===== src/rtl/pal_config_loader.sv =====
// Serial fuse-bitstream loader for the PAL OR plane. It assembles SIZE rows of
// NUM_INPUTS select bits, then strobes wen for one cycle so the array can latch them.
module pal_config_loader #(
  parameter int NUM_INPUTS = 5,
  parameter int SIZE       = 5
) (
  input  logic                         clk_i,
  input  logic                         rst_i,
  input  logic                         start_i,
  input  logic                         abort_i,
  input  logic                         cfg_data_i,
  input  logic                         cfg_valid_i,
  output logic                         cfg_ready_o,
  output logic [SIZE*NUM_INPUTS-1:0]   sel_o,
  output logic                         wen_o,
  output logic                         busy_o,
  output logic                         done_o
);

  localparam int N  = SIZE * NUM_INPUTS;
  localparam int BW = (NUM_INPUTS > 1) ? $clog2(NUM_INPUTS) : 1;
  localparam int RW = (SIZE > 1) ? $clog2(SIZE) : 1;

  typedef enum logic [1:0] {S_IDLE, S_LOAD, S_COMMIT, S_DONE} state_e;

  state_e            state_q, state_d;
  logic [N-1:0]      sel_q, sel_d;
  logic [BW-1:0]     bit_cnt_q, bit_cnt_d;
  logic [RW-1:0]     row_cnt_q, row_cnt_d;

  logic [NUM_INPUTS-1:0] bit_oh;
  logic [SIZE-1:0]       row_oh;
  logic [N-1:0]          wmask;
  logic                  last_bit, last_row;

  // One-hot write mask for the matrix cell addressed by the two counters.
  assign bit_oh = NUM_INPUTS'(1) << bit_cnt_q;
  assign row_oh = SIZE'(1) << row_cnt_q;

  for (genvar r = 0; r < SIZE; r++) begin : g_row
    assign wmask[r*NUM_INPUTS +: NUM_INPUTS] = row_oh[r] ? bit_oh : '0;
  end

  assign last_bit = (bit_cnt_q == BW'(NUM_INPUTS - 1));
  assign last_row = (row_cnt_q == RW'(SIZE - 1));

  always_comb begin
    state_d     = state_q;
    sel_d       = sel_q;
    bit_cnt_d   = bit_cnt_q;
    row_cnt_d   = row_cnt_q;
    cfg_ready_o = 1'b0;
    wen_o       = 1'b0;
    busy_o      = 1'b0;
    done_o      = 1'b0;
    unique case (state_q)
      S_IDLE: begin
        if (start_i) begin
          sel_d     = '0;
          bit_cnt_d = '0;
          row_cnt_d = '0;
          state_d   = S_LOAD;
        end
      end
      S_LOAD: begin
        cfg_ready_o = 1'b1;
        busy_o      = 1'b1;
        // Abort takes priority over a bit presented in the same cycle.
        if (abort_i) begin
          sel_d     = '0;
          bit_cnt_d = '0;
          row_cnt_d = '0;
          state_d   = S_IDLE;
        end else if (cfg_valid_i) begin
          sel_d = (sel_q & ~wmask) | (wmask & {N{cfg_data_i}});
          if (last_bit) begin
            bit_cnt_d = '0;
            if (last_row) begin
              row_cnt_d = '0;
              state_d   = S_COMMIT;
            end else begin
              row_cnt_d = row_cnt_q + 1'b1;
            end
          end else begin
            bit_cnt_d = bit_cnt_q + 1'b1;
          end
        end
      end
      S_COMMIT: begin
        wen_o   = 1'b1;
        busy_o  = 1'b1;
        state_d = S_DONE;
      end
      S_DONE: begin
        done_o  = 1'b1;
        state_d = S_IDLE;
      end
      default: state_d = S_IDLE;
    endcase
  end

  always_ff @(posedge clk_i) begin
    if (rst_i) begin
      state_q   <= S_IDLE;
      sel_q     <= '0;
      bit_cnt_q <= '0;
      row_cnt_q <= '0;
    end else begin
      state_q   <= state_d;
      sel_q     <= sel_d;
      bit_cnt_q <= bit_cnt_d;
      row_cnt_q <= row_cnt_d;
    end
  end

  assign sel_o = sel_q;

endmodule

===== config.mk =====
export PLATFORM = asap7
export DESIGN_NAME = pal_config_loader
export DESIGN_NICKNAME = d
export VERILOG_FILES = /design/src/rtl/pal_config_loader.sv
export SDC_FILE = /design/constraint.sdc
export NUM_CORES = 1
export LEC_CHECK = 0
export BUFFER_PORTS_ARGS = -buffer_cell BUFx2_ASAP7_75t_R
export CORE_UTILIZATION = 52
export CORNER = TC
export CTS_CLUSTER_DIAMETER = 20
export DETAILED_ROUTE_END_ITERATION = 8
export PLACE_DENSITY = 0.78
export REMOVE_ABC_BUFFERS = 1
export SLEW_MARGIN = 15
export SYNTH_ARGS = -nofsm -noshare
export SYNTH_HDL_FRONTEND = slang
export SYNTH_SLANG_ARGS = --single-unit

===== constraint.sdc =====
# times in ps, capacitances in fF
create_clock -name clk_i -period 210 [get_ports clk_i]
set_clock_uncertainty 15 [all_clocks]
set_input_delay 21 -clock clk_i [delete_from_list [all_inputs] [get_ports clk_i]]
set_output_delay 21 -clock clk_i [all_outputs]
set_load 1 [all_outputs]

# Word-level counts from Yosys, hierarchy flattened
# Index checks and enable logic that the tools add are counted.
# op_classes
shifts	2
order_cmp	0
n_mul	0
eq_ne	9
n_addsub	2
div_mod_pow	0
n_reduce_logical	6
mux	29
n_bitwise	4
# ops
operator	count
$mux W25	3
$and A25 B25 Y25	2
$pmux W25 S2	1
$mux W5	5
$not A25 Y25	1
$or A25 B25 Y25	1
$mux W3	8
$pmux W3 S2	2
$mux W2	5
$shl A1 B3 Y5 const A	2
$ne A3 B3 Y1 const B	3
$pmux W2 S4	1
$reduce_and A4 Y1	2
$add A3 B1 Y3 const B	2
$eq A3 B3 Y1 const B	2
$eq A2 B2 Y1 const B	2
$mux W1	4
$reduce_and A3 Y1	1
$eq A2 B1 Y1 const B	1
$logic_not A2 Y1	1
$ne A2 B2 Y1 const B	1
$reduce_bool A2 Y1	1
$reduce_or A2 Y1	1
# word_totals
out_inout_bits	29
in_bits	6
latch_bits	0
rom_bits	0
reg_bits	33
ramBits	0
mem_count	0

# Depth between registers and ports, before layout
# Gate-level depths: netlist of run 1.
# logic_depth
depth_word	8
depth_mapped	7
depth_no_buf	4

# Worst setup path before layout of run 1
# Ideal clock, no wire load.
# synth_timing
path_type	register to register
start	register state_q[1]
end	register bit_cnt_q[2]
slack_ps	-35.0
path_stages_with_launch	7
setup_ps	19.9
required_ps	175.1
arrival_ps	210.0
cell_sequence	DFFHQNx1 -> INVx1 -> AO211x2 -> BUFx6f -> BUFx6f -> AND2x2 -> OA31x2
# synth_between
elab_chain_len	3
# synth_rtl
item	line	source
start, declared	26	state_e state_q, state_d;
start signal, assigned	109	state_q <= state_d;
$eq A2 B1 Y1 / $logic_not A2 Y1 (equally long branches)	56	unique case (state_q)
$ne A3 B3 Y1 (no source line) (tied with other cells)	--	
$reduce_and A3 Y1 (no source line)	--	
end signal, assigned	111	bit_cnt_q <= bit_cnt_d;
end, declared	28	logic [BW-1:0] bit_cnt_q, bit_cnt_d;
# Several ways; a longest one is shown, not always the timed one.
# A chain may end at the register's enable or synchronous reset.

# Final worst setup path of run 1
# layout_timing
start	register state_q[1]
end	register sel_q[8] (netlist: sel_o[8])
# layout_between
elab_chain_len	3
# layout_rtl
item	line	source
$eq A2 B1 Y1 / $logic_not A2 Y1 (equally long branches)	56	
$ne A3 B3 Y1 (no source line) (tied with other cells)	--	
$reduce_and A3 Y1 (no source line)	--	
end signal, assigned	110	sel_q <= sel_d;
end, declared	27	logic [N-1:0] sel_q, sel_d;
# Several ways; a longest one is shown, not always the timed one.

==> out/qor.txt, run 1 <==
slew margin rel. - 80.95%
share of cells above drive strength 1 - 43.37%
vias in the first global route - 2380
outcome - complete, but fails checks
Post-Syn Area per Cell - 0.1223 µm²
period utilization - 121.5%
total track usage - 9.211%
Nets - 314
startpoint types - register
Via-to-Cell Ratio - 7.196
Top-Level Pins - 35
Syn Std Cell Area - 29.47 µm²
area share of the largest cell type after synthesis - 32.66%
final worst path period need - 255.2 ps
hold path endpoint - row_cnt_q[0]
final number of max-transition violations - 0
Worst-Skew Late Latency - 52 ps
TritonCTS Buffers - 5
share of the yosys chip area belonging to registers - 32.66%
die area - 90.76 µm²
Synth area leader - DFFHQNx1
Ys Warns - 1
kind of critical path - reg -> reg
commonest non-fill, non-tap cell in the layout - BUFx2
hold crit path type - in -> reg
global route overflow - 0
FF+latch area - 9.623 µm²
synth top area cells - DFFHQNx1 33%, AO21x1 9.2%, AO32x1 9.1%
worst hold start - rst_i
die width - 9.527 µm
Synth Register Bits - 33
Clk pin slew, worst setup/hold paths - 33 ps
crit path max fanout - 7
multi-input gate area in the final layout - 16.34 µm²
placed cell area - 34.10 µm²
PwrDens - 11580 mW/mm²
Synth Flop Type - DFFHQNx1
DIE HEIGHT - 9.527 µm
Worst EP required - 234 ps
crit-path max cell delay - 67 ps
Core Util, Final - 69.94%
synth unique cells - 30
deepest level of the CTS H-tree - 2
TritonCTS Sinks - 33
RePlAce Congestion - 0.5336
reg2reg end - sel_o[8]
Slew @ Worst Pin - 60.96 ps
CP Cell Sequence - BUFx3 > AND4x2 > BUFx6f > AND3x2 > AO32x1
final hold slack - 3.175 ps
r2r setup slk - -45 ps
Core Area - 54.33 µm²
Worst R2R Start - state_q[1]
Filler Cell Count - 288
clock buffer depth - 2
RSZ-0062 raised after global routing - yes
routed vias - 2612
f_max - 3918 MHz
slowest CP cell - DFFHQNx1
hold path cells - 4
most frequent cells in the layout - 40 x BUFx2, 33 x INVx1, 33 x DFFHQNx1, 32 x BUFx3, 31 x AO21x1
first-pass iteration count of the detailed router - 4
Final Hold Vio Count - 0
Peak VDD IR - 0.003428 V
number of max-cap violations - 0
final wirelength - 700 µm
Power, Total - 0.0004400 W
CTS tree - built
first-pass GRT wire length - 1069 µm
post-route ant nets - 0
DRT iter0 DRCs - 77
Worst Path Arrival - 280 ps
HPWL after DPL - 437.2 µm
Post-Layout Inst Area - 38.00 µm²
synth-to-layout area growth - 28.95%
setup violators final - 37
diode count - 0
slack of the critical path - -45.20 ps
Critical Path Sink Type - register
LEAKAGE - 39.44 nW
initial core utilization - 54.24%
DR DRC count - 0
Gate Count Post-Synth - 241
FP Rows - 27
failing checks - negative setup slack
R2R cell count - 5
Avg WL per Cell - 1.928 µm
number of I/O port buffers - 34
largest net degree at the start of global routing - 35
asr flop ratio synth - 0%
Root Driver - BUFx2
setup TNS - -1394 ps
-- cell usage after synthesis, drive strengths merged, types with 7 or more instances --
| cell type | instances |
|---|---|
| OR5 | 15 |
| BUF | 25 |
| OR4 | 9 |
| AND4 | 7 |
| NOR2 | 10 |
| DFFHQN | 33 |
| INV | 36 |
| AO21 | 31 |
| AO32 | 23 |
| AND2 | 13 |
| AND3 | 9 |
-- final cells by class --
class,count,share of cell area (%)
Multi-Input combinational cell,148,43.02
Sequential cell,33,25.33
Timing Repair Buffer,84,21.03
Inverter,36,4.259
Tap cell,54,4.144
Clock buffer,8,2.226
-- stage by stage --
step	std cells	setup WS, ps
global placement	334	-40.95
floorplan	216	-134.6
finish	363	-45.20
detailed placement	334	-40.29
CTS	356	-38.42
global route	363	-47.69
-- critical path: cells and delay by family (launching register included) --
kind | cells | cell delay, ps
flip-flops | 1 | 67
buffers and inverters | 2 | 51
AND/OR/NAND/NOR | 2 | 76
AO/OA/AOI/OAI | 1 | 28
-- state kept, by name, indices dropped and copies added (netlist names) --
| register | cells |
|---|---|
| row_cnt_q | 3 |
| state_q | 2 |
| sel_o | 25 |
| bit_cnt_q | 3 |
-- how the worst max path moves through the flow --
stage,end,slack [ps],depth (start not counted),from
floorplan,sel_o[10],-135,4,state_q[0]
global placement,sel_o[16],-41,5,state_q[1]
detailed placement,sel_o[18],-40,5,state_q[1]
CTS,sel_o[18],-38,6,state_q[1]
global route,sel_o[0],-48,6,state_q[1]
finish,sel_o[8],-45,5,state_q[1]
-- where the power goes --
group	total (W)	internal, W	switching (W)
sequential	0.000189	0.000187	0.00000178
clock	0.000132	0.0000685	0.0000638
combinational	0.000119	0.0000665	0.0000523
total	0.000440	0.000322	0.000118
-- kinds of logic (layout without fill, tap and decap cells) --
kind of cell	count (synthesis)	after routing	share of synthesized area, %
simple gates	77	77	27.66
compound gates	69	70	25.63
buf+inv	61	128	13.51
flops	33	33	32.66
xor+xnor	1	1	0.5443
-- per-layer routing --
layer	track usage [%]	vias to the layer above	share of wire, %	routed length, µm
M7	0	-	0	0
M6	0	0	0	0
M5	2.495	0	3.0	21
M4	2.940	27	11	80
M3	18.60	186	50	347
M2	20.60	1370	36	251
M1	-	1029	-	-
-- what timing repair did --
item	4_1_cts	5_1_grt
pin swaps	13	0
setup endpoints to repair	37	37
gates cloned	3	2
hold endpoints to repair	3	0
resized for setup	28	5
hold buffers	2	0
setup buffers	9	5
No activity file was read; power rests on OpenSTA's default activity.
==> inputs of run 2 (changes only) <==
--- a/config.mk
+++ b/config.mk
@@ -16,3 +16,4 @@
 export SYNTH_ARGS = -nofsm -noshare
 export SYNTH_HDL_FRONTEND = slang
 export SYNTH_SLANG_ARGS = --single-unit
+export TNS_END_PERCENT = 30
==> run 2 against run 1 <==
Global-route usage fell by 0.46 points; die area stayed put; utilization down 2.9 points; non-clock buffer count down 10; clock power barely moved; sequential power barely moved; hold slack better by 0.067 ps; sequential share of layout area is 1.1 points higher; cell area fell by 4.1%; final cell count fell by 3.0%; critical path type unchanged; combinational power fell by 16%; the run still ends with negative setup slack unresolved.
==> out/qor.txt, run 2 (same netlist as run 1, synthesis figures left out) <==
outcome - complete, but fails checks
failing checks - negative setup slack
startpoint types - register
DRT iter0 DRCs - 87 (+13%)
crit path max fanout - 7 (unchanged)
kind of critical path - reg -> reg
vias in the first global route - 2339 (-1.7%)
Combinational Power Share - 23.7% (-3.3 points)
Avg WL per Cell - 1.753 µm (-9.1%)
initial core utilization - 54.24% (unchanged)
post-route ant nets - 0 (unchanged)
Root Driver - BUFx2
slew margin rel. - 80.51% (-0.44 points)
slack of the critical path - -43.88 ps (+1.329 ps)
TritonCTS Buffers - 5 (unchanged)
final number of max-transition violations - 0 (unchanged)
final wirelength - 617 µm (-12%)
Clk pin slew, worst setup/hold paths - 33 ps (about the same)
Slew @ Worst Pin - 62.37 ps (+1.410 ps)
final worst path period need - 253.9 ps (-1.329 ps)
LEAKAGE - 36.96 nW (-6.3%)
first-pass iteration count of the detailed router - 4 (unchanged)
routed vias - 2488 (-4.7%)
global route overflow - 0 (unchanged)
TritonCTS Sinks - 33 (unchanged)
setup violators final - 37 (unchanged)
Via-to-Cell Ratio - 7.068 (-1.8%)
CTS tree - built
Final Hold Vio Count - 0 (unchanged)
Worst EP required - 234 ps (about the same)
Top-Level Pins - 35 (unchanged)
hold crit path type - in -> reg
DIE HEIGHT - 9.527 µm (unchanged)
Net Sw Frac - 26.52% (-0.27 points)
clock buffer depth - 2 (unchanged)
FP Rows - 27 (unchanged)
RSZ-0062 raised after global routing - yes
total track usage - 8.751% (-0.46 points)
Clock Power Share - 31.4% (+1.3 points)
Critical Path Sink Type - register
first-pass GRT wire length - 1027 µm (-3.9%)
largest net degree at the start of global routing - 35 (unchanged)
period utilization - 120.9% (-0.63 points)
die area - 90.76 µm² (unchanged)
share of cells above drive strength 1 - 40.60% (-2.8 points)
number of I/O port buffers - 34 (unchanged)
deepest level of the CTS H-tree - 2 (unchanged)
RePlAce Congestion - 0.5336 (unchanged)
Filler Cell Count - 313 (+8.7%)
synth-to-layout area growth - 23.60%
hold path cells - 4 (unchanged)
DR DRC count - 0 (unchanged)
Reg power frac - 44.9% (+2.0 points)
Worst R2R Start - state_q[1]
Peak VDD IR - 0.002749 V (-20%)
HPWL after DPL - 437.2 µm (unchanged)
Internal Power - 0.0003090 W (-4.1%)
Worst Path Arrival - 278 ps (-2 ps)
Core Area - 54.33 µm² (unchanged)
Power, Total - 0.0004206 W (-4.4%)
Nets - 303 (-3.5%)
diode count - 0 (unchanged)
R2R cell count - 5 (unchanged)
Worst-Skew Late Latency - 52 ps (about the same)
commonest non-fill, non-tap cell in the layout - BUFx2
PwrDens - 11550 mW/mm² (-0.28%)
most frequent cells in the layout - 41 x BUFx2, 34 x INVx1, 33 x DFFHQNx1, 31 x AO21x1, 29 x BUFx3
reg2reg end - sel_o[8]
r2r setup slk - -44 ps (about the same)
f_max - 3939 MHz (+0.52%)
setup TNS - -1275 ps (+119.2 ps)
worst hold start - rst_i
number of max-cap violations - 0 (unchanged)
net load switching power - 0.0001116 W (-5.4%)
hold path endpoint - row_cnt_q[0]
max reg flops - 25 (unchanged)
die width - 9.527 µm (unchanged)
[run 2: critical path: stages (launching register included)]
cell	delay, ps
DFFHQNx1	66
BUFx3	26
AND4x2	40
BUFx6f	24
AND3x2	36
AO32x1	28
[run 2: cell type report]
type	instances	area, µm²	share of cell area, %
inverters	36	1.604	4.404
multi-input cells	147	16.11	44.24
flip-flops and latches	33	9.623	26.42
clock buffers	8	0.8456	2.322
repair buffers	74	6.663	18.29
well taps	54	1.575	4.323
[run 2: through the flow]
step	cells	utilization (%)	hold WS (ps)	setup slack (ps)	instance area [µm²]
floorplan	216	-	19.21	-134.6	27.08
global placement	334	62.78	41.62	-40.95	34.10
detailed placement	334	62.78	41.48	-40.29	34.10
CTS	351	66.83	1.792	-38.42	36.30
global route	352	67.04	0.5847	-48.29	36.42
finish	352	67.04	3.242	-43.88	36.42
[run 2: per-layer routing]
metal	GRT usage, %	up-vias	wire, µm
M7	0	-	0
M6	0	0	0
M5	2.447	0	18
M4	3.032	22	67
M3	17.50	165	302
M2	19.48	1297	227
M1	-	1004	-
[run 2: worst max path at each step]
| stage | end | slack, ps | start |
|---|---|---|---|
| after floorplan | sel_o[10] | -135 | state_q[0] |
| after global placement | sel_o[16] | -41 | state_q[1] |
| after detailed placement | sel_o[18] | -40 | state_q[1] |
| after CTS | sel_o[18] | -38 | state_q[1] |
| after global routing | sel_o[0] | -48 | state_q[1] |
| final | sel_o[8] | -44 | state_q[1] |
[run 2: power by group through the flow]
stage | logic (W) | registers (W) | clock network, W
2_1_floorplan | 0.0000565 | 0.000200 | 0
3_3_place_gp | 0.0000842 | 0.000197 | 0
3_5_place_dp | 0.0000853 | 0.000197 | 0
4_1_cts | 0.0000972 | 0.000189 | 0.000133
5_1_grt | 0.000103 | 0.000189 | 0.000137
6_report | 0.0000995 | 0.000189 | 0.000132
[run 2: repair_timing]
item | 4_1_cts | 5_1_grt
setup endpoints to repair | 37 | 37
endpoints found under the hold margin | 3 | 0
hold buffers | 2 | 0
pin swaps | 15 | 4
cloned | 2 | 0
resized for setup | 17 | 2
setup buffers | 5 | 1
==> inputs of run 3 (changes only) <==
--- a/config.mk
+++ b/config.mk
@@ -10,7 +10,7 @@
 export CORNER = TC
 export CTS_CLUSTER_DIAMETER = 20
 export DETAILED_ROUTE_END_ITERATION = 8
-export PLACE_DENSITY = 0.78
+export PLACE_DENSITY_LB_ADDON = 0.08
 export REMOVE_ABC_BUFFERS = 1
 export SLEW_MARGIN = 15
 export SYNTH_ARGS = -nofsm -noshare
==> run 3 against run 2 <==
The run still ends with negative setup slack unresolved; fmax decreased by 0.73%; sequential share of layout area shrank 0.35 points; clock power decreased by 4%; wire length grew 7.1%; register-to-register slack lost 2 ps; flip-flop and latch count unchanged; first-iteration DRC count decreased by 28%; utilization increased by 0.91 points; clock-buffer cell count did not move; critical endpoint is now sel_o[24]; largest cell class unchanged; largest power group unchanged.
==> out/qor.txt, run 3 (same netlist as run 1, synthesis figures left out) <==
Via-to-Cell Ratio - 7.152 (+1.2%)
Slew @ Worst Pin - 60.66 ps (-1.707 ps)
Filler Cell Count - 322 (+2.9%)
Reg power frac - 44.7% (-0.2 points)
number of I/O port buffers - 34 (unchanged)
initial core utilization - 54.24% (unchanged)
CP most frequent cell - BUFx6f
outcome - complete, but fails checks
HPWL after DPL - 454.6 µm (+4.0%)
Final Hold Vio Count - 0 (unchanged)
synth-to-layout area growth - 25.29%
TritonCTS Sinks - 33 (unchanged)
first-pass GRT wire length - 1071 µm (+4.3%)
slowest CP cell - DFFHQNx1
deepest level of the CTS H-tree - 2 (unchanged)
R2R cell count - 7 (+2)
slack of the critical path - -45.74 ps (-1.868 ps)
net load switching power - 0.0001162 W (+4.1%)
largest net degree at the start of global routing - 35 (unchanged)
hold crit path type - in -> reg
Internal Power - 0.0003054 W (-1.2%)
commonest non-fill, non-tap cell in the layout - BUFx2
Worst Path Arrival - 292 ps (+14 ps)
max reg flops - 25 (unchanged)
Core Area - 54.33 µm² (unchanged)
PwrDens - 11420 mW/mm² (-1.1%)
Top-Level Pins - 35 (unchanged)
multi-input gate area in the final layout - 16.07 µm² (-0.27%)
routed vias - 2546 (+2.3%)
crit path max fanout - 7 (unchanged)
Worst R2R Start - state_q[0]
vias in the first global route - 2440 (+4.3%)
Peak VDD IR - 0.002854 V (+3.8%)
f_max - 3910 MHz (-0.73%)
total track usage - 9.330% (+0.58 points)
delay-heaviest family, CP - compound AO/OA/AOI/OAI gates
final wirelength - 661 µm (+7.1%)
Critical Path Sink Type - register
DIE HEIGHT - 9.527 µm (unchanged)
slew margin rel. - 81.04% (+0.53 points)
FF+latch area - 9.623 µm² (unchanged)
final worst path period need - 255.7 ps (+1.868 ps)
crit-path max cell delay - 62 ps (-4 ps)
most frequent cells in the layout - 38 x BUFx2, 33 x DFFHQNx1, 32 x INVx1, 31 x AO21x1, 29 x BUFx3
setup violators final - 36 (-2.7%)
Clk pin slew, worst setup/hold paths - 33 ps (about the same)
Root Driver - BUFx2
Worst-Skew Late Latency - 52 ps (about the same)
LEAKAGE - 37.71 nW (+2.0%)
CTS tree - built
RePlAce Congestion - 0.5184 (-2.8%)
setup TNS - -1402 ps (-127.0 ps)
global route overflow - 0 (unchanged)
kind of critical path - reg -> reg
first-pass iteration count of the detailed router - 4 (unchanged)
reg2reg end - sel_o[24]
die area - 90.76 µm² (unchanged)
Nets - 307 (+1.3%)
period utilization - 121.8% (+0.89 points)
Buf+Inv Stages, Crit Path - 3 (+1)
DR DRC count - 0 (unchanged)
hold path endpoint - sel_o[24]
stages on the worst setup path - 7 (+2)
failing checks - negative setup slack
Core Util, Final - 67.95% (+0.91 points)
worst hold start - cfg_data_i
CP Cell Sequence - BUFx3 > BUFx6f > NOR3x2 > AO211x2 > BUFx6f > AO21x1 > AO33x2
post-route ant nets - 0 (unchanged)
TritonCTS Buffers - 5 (unchanged)
hold path cells - 4 (unchanged)
Combinational Power Share - 25.2% (+1.5 points)
diode count - 0 (unchanged)
clock buffer depth - 2 (unchanged)
die width - 9.527 µm (unchanged)
share of cells above drive strength 1 - 41.06% (+0.46 points)
number of max-cap violations - 0 (unchanged)
FP Rows - 27 (unchanged)
DRT iter0 DRCs - 63 (-28%)
startpoint types - register
r2r setup slk - -46 ps (-2 ps)
Net Sw Frac - 27.55% (+1.0 points)
Worst EP required - 246 ps (+13 ps)
Avg WL per Cell - 1.857 µm (+5.9%)
RSZ-0062 raised after global routing - yes
Clock Power Share - 30.1% (-1.3 points)
final number of max-transition violations - 0 (unchanged)
==> run 3: repair_timing <==
item / 4_1_cts / 5_1_grt
cloned: 1 / 1
gates resized for setup: 15 / 9
pin swaps: 19 / 6
endpoints found under the setup margin: 37 / 37
setup buffers: 5 / 0
hold buffers: 3 / 0
hold endpoints to repair: 4 / 0
==> run 3: metrics by stage <==
step           instance area (µm²)  setup slack, ps  std cells   power, W  hold slack, ps
4_1_cts                      36.58           -41.33        355  0.0004182           13.51
2_1_floorplan                27.08           -134.6        216  0.0002567           19.21
5_1_grt                      36.92           -50.72        356  0.0004316           12.47
3_3_place_gp                 34.63           -26.56        338  0.0002848           41.97
3_5_place_dp                 34.63           -29.29        338  0.0002854           42.33
6_report                     36.92           -45.74        356  0.0004216           15.16
==> run 3: worst max path at each step <==
stage	startpoint	endpoint	slack (ps)
finish	state_q[0]	sel_o[24]	-46
global route	state_q[0]	sel_o[5]	-51
CTS	state_q[0]	busy_o	-41
detailed placement	row_cnt_q[0]	row_cnt_q[2]	-29
global placement	row_cnt_q[0]	row_cnt_q[2]	-27
floorplan	state_q[0]	sel_o[10]	-135
==> run 3: tightest hold or removal path, cell delays in order <==
cell and delay, ps:
BUFx2 15, BUFx2 18, BUFx2 20, AO33x2 27
==> run 3: per-layer routing <==
metal	vias to the layer above	part of all wire [%]	global-route usage, %	routed length, µm
M1	1012	-	-	-
M2	1358	37	19.42	243
M3	144	51	20.01	336
M4	32	8.6	2.618	57
M5	0	3.6	3.023	24
M6	0	0	0	0
M7	-	0	0	0
==> run 3: power by group through the flow <==
stage / sequential [W] / combinational [W] / clock [W]
floorplan: 0.000200 / 0.0000565 / 0
global placement: 0.000197 / 0.0000879 / 0
detailed placement: 0.000197 / 0.0000885 / 0
CTS: 0.000189 / 0.000102 / 0.000128
global route: 0.000189 / 0.000111 / 0.000132
finish: 0.000189 / 0.000106 / 0.000127
==> run 3: cell type report <==
type	instances	share of cell area [%]
multi-input cells	147	43.52
flip-flops and latches	33	26.07
repair buffers	78	19.55
inverters	36	4.423
well taps	54	4.265
clock buffers	8	2.172
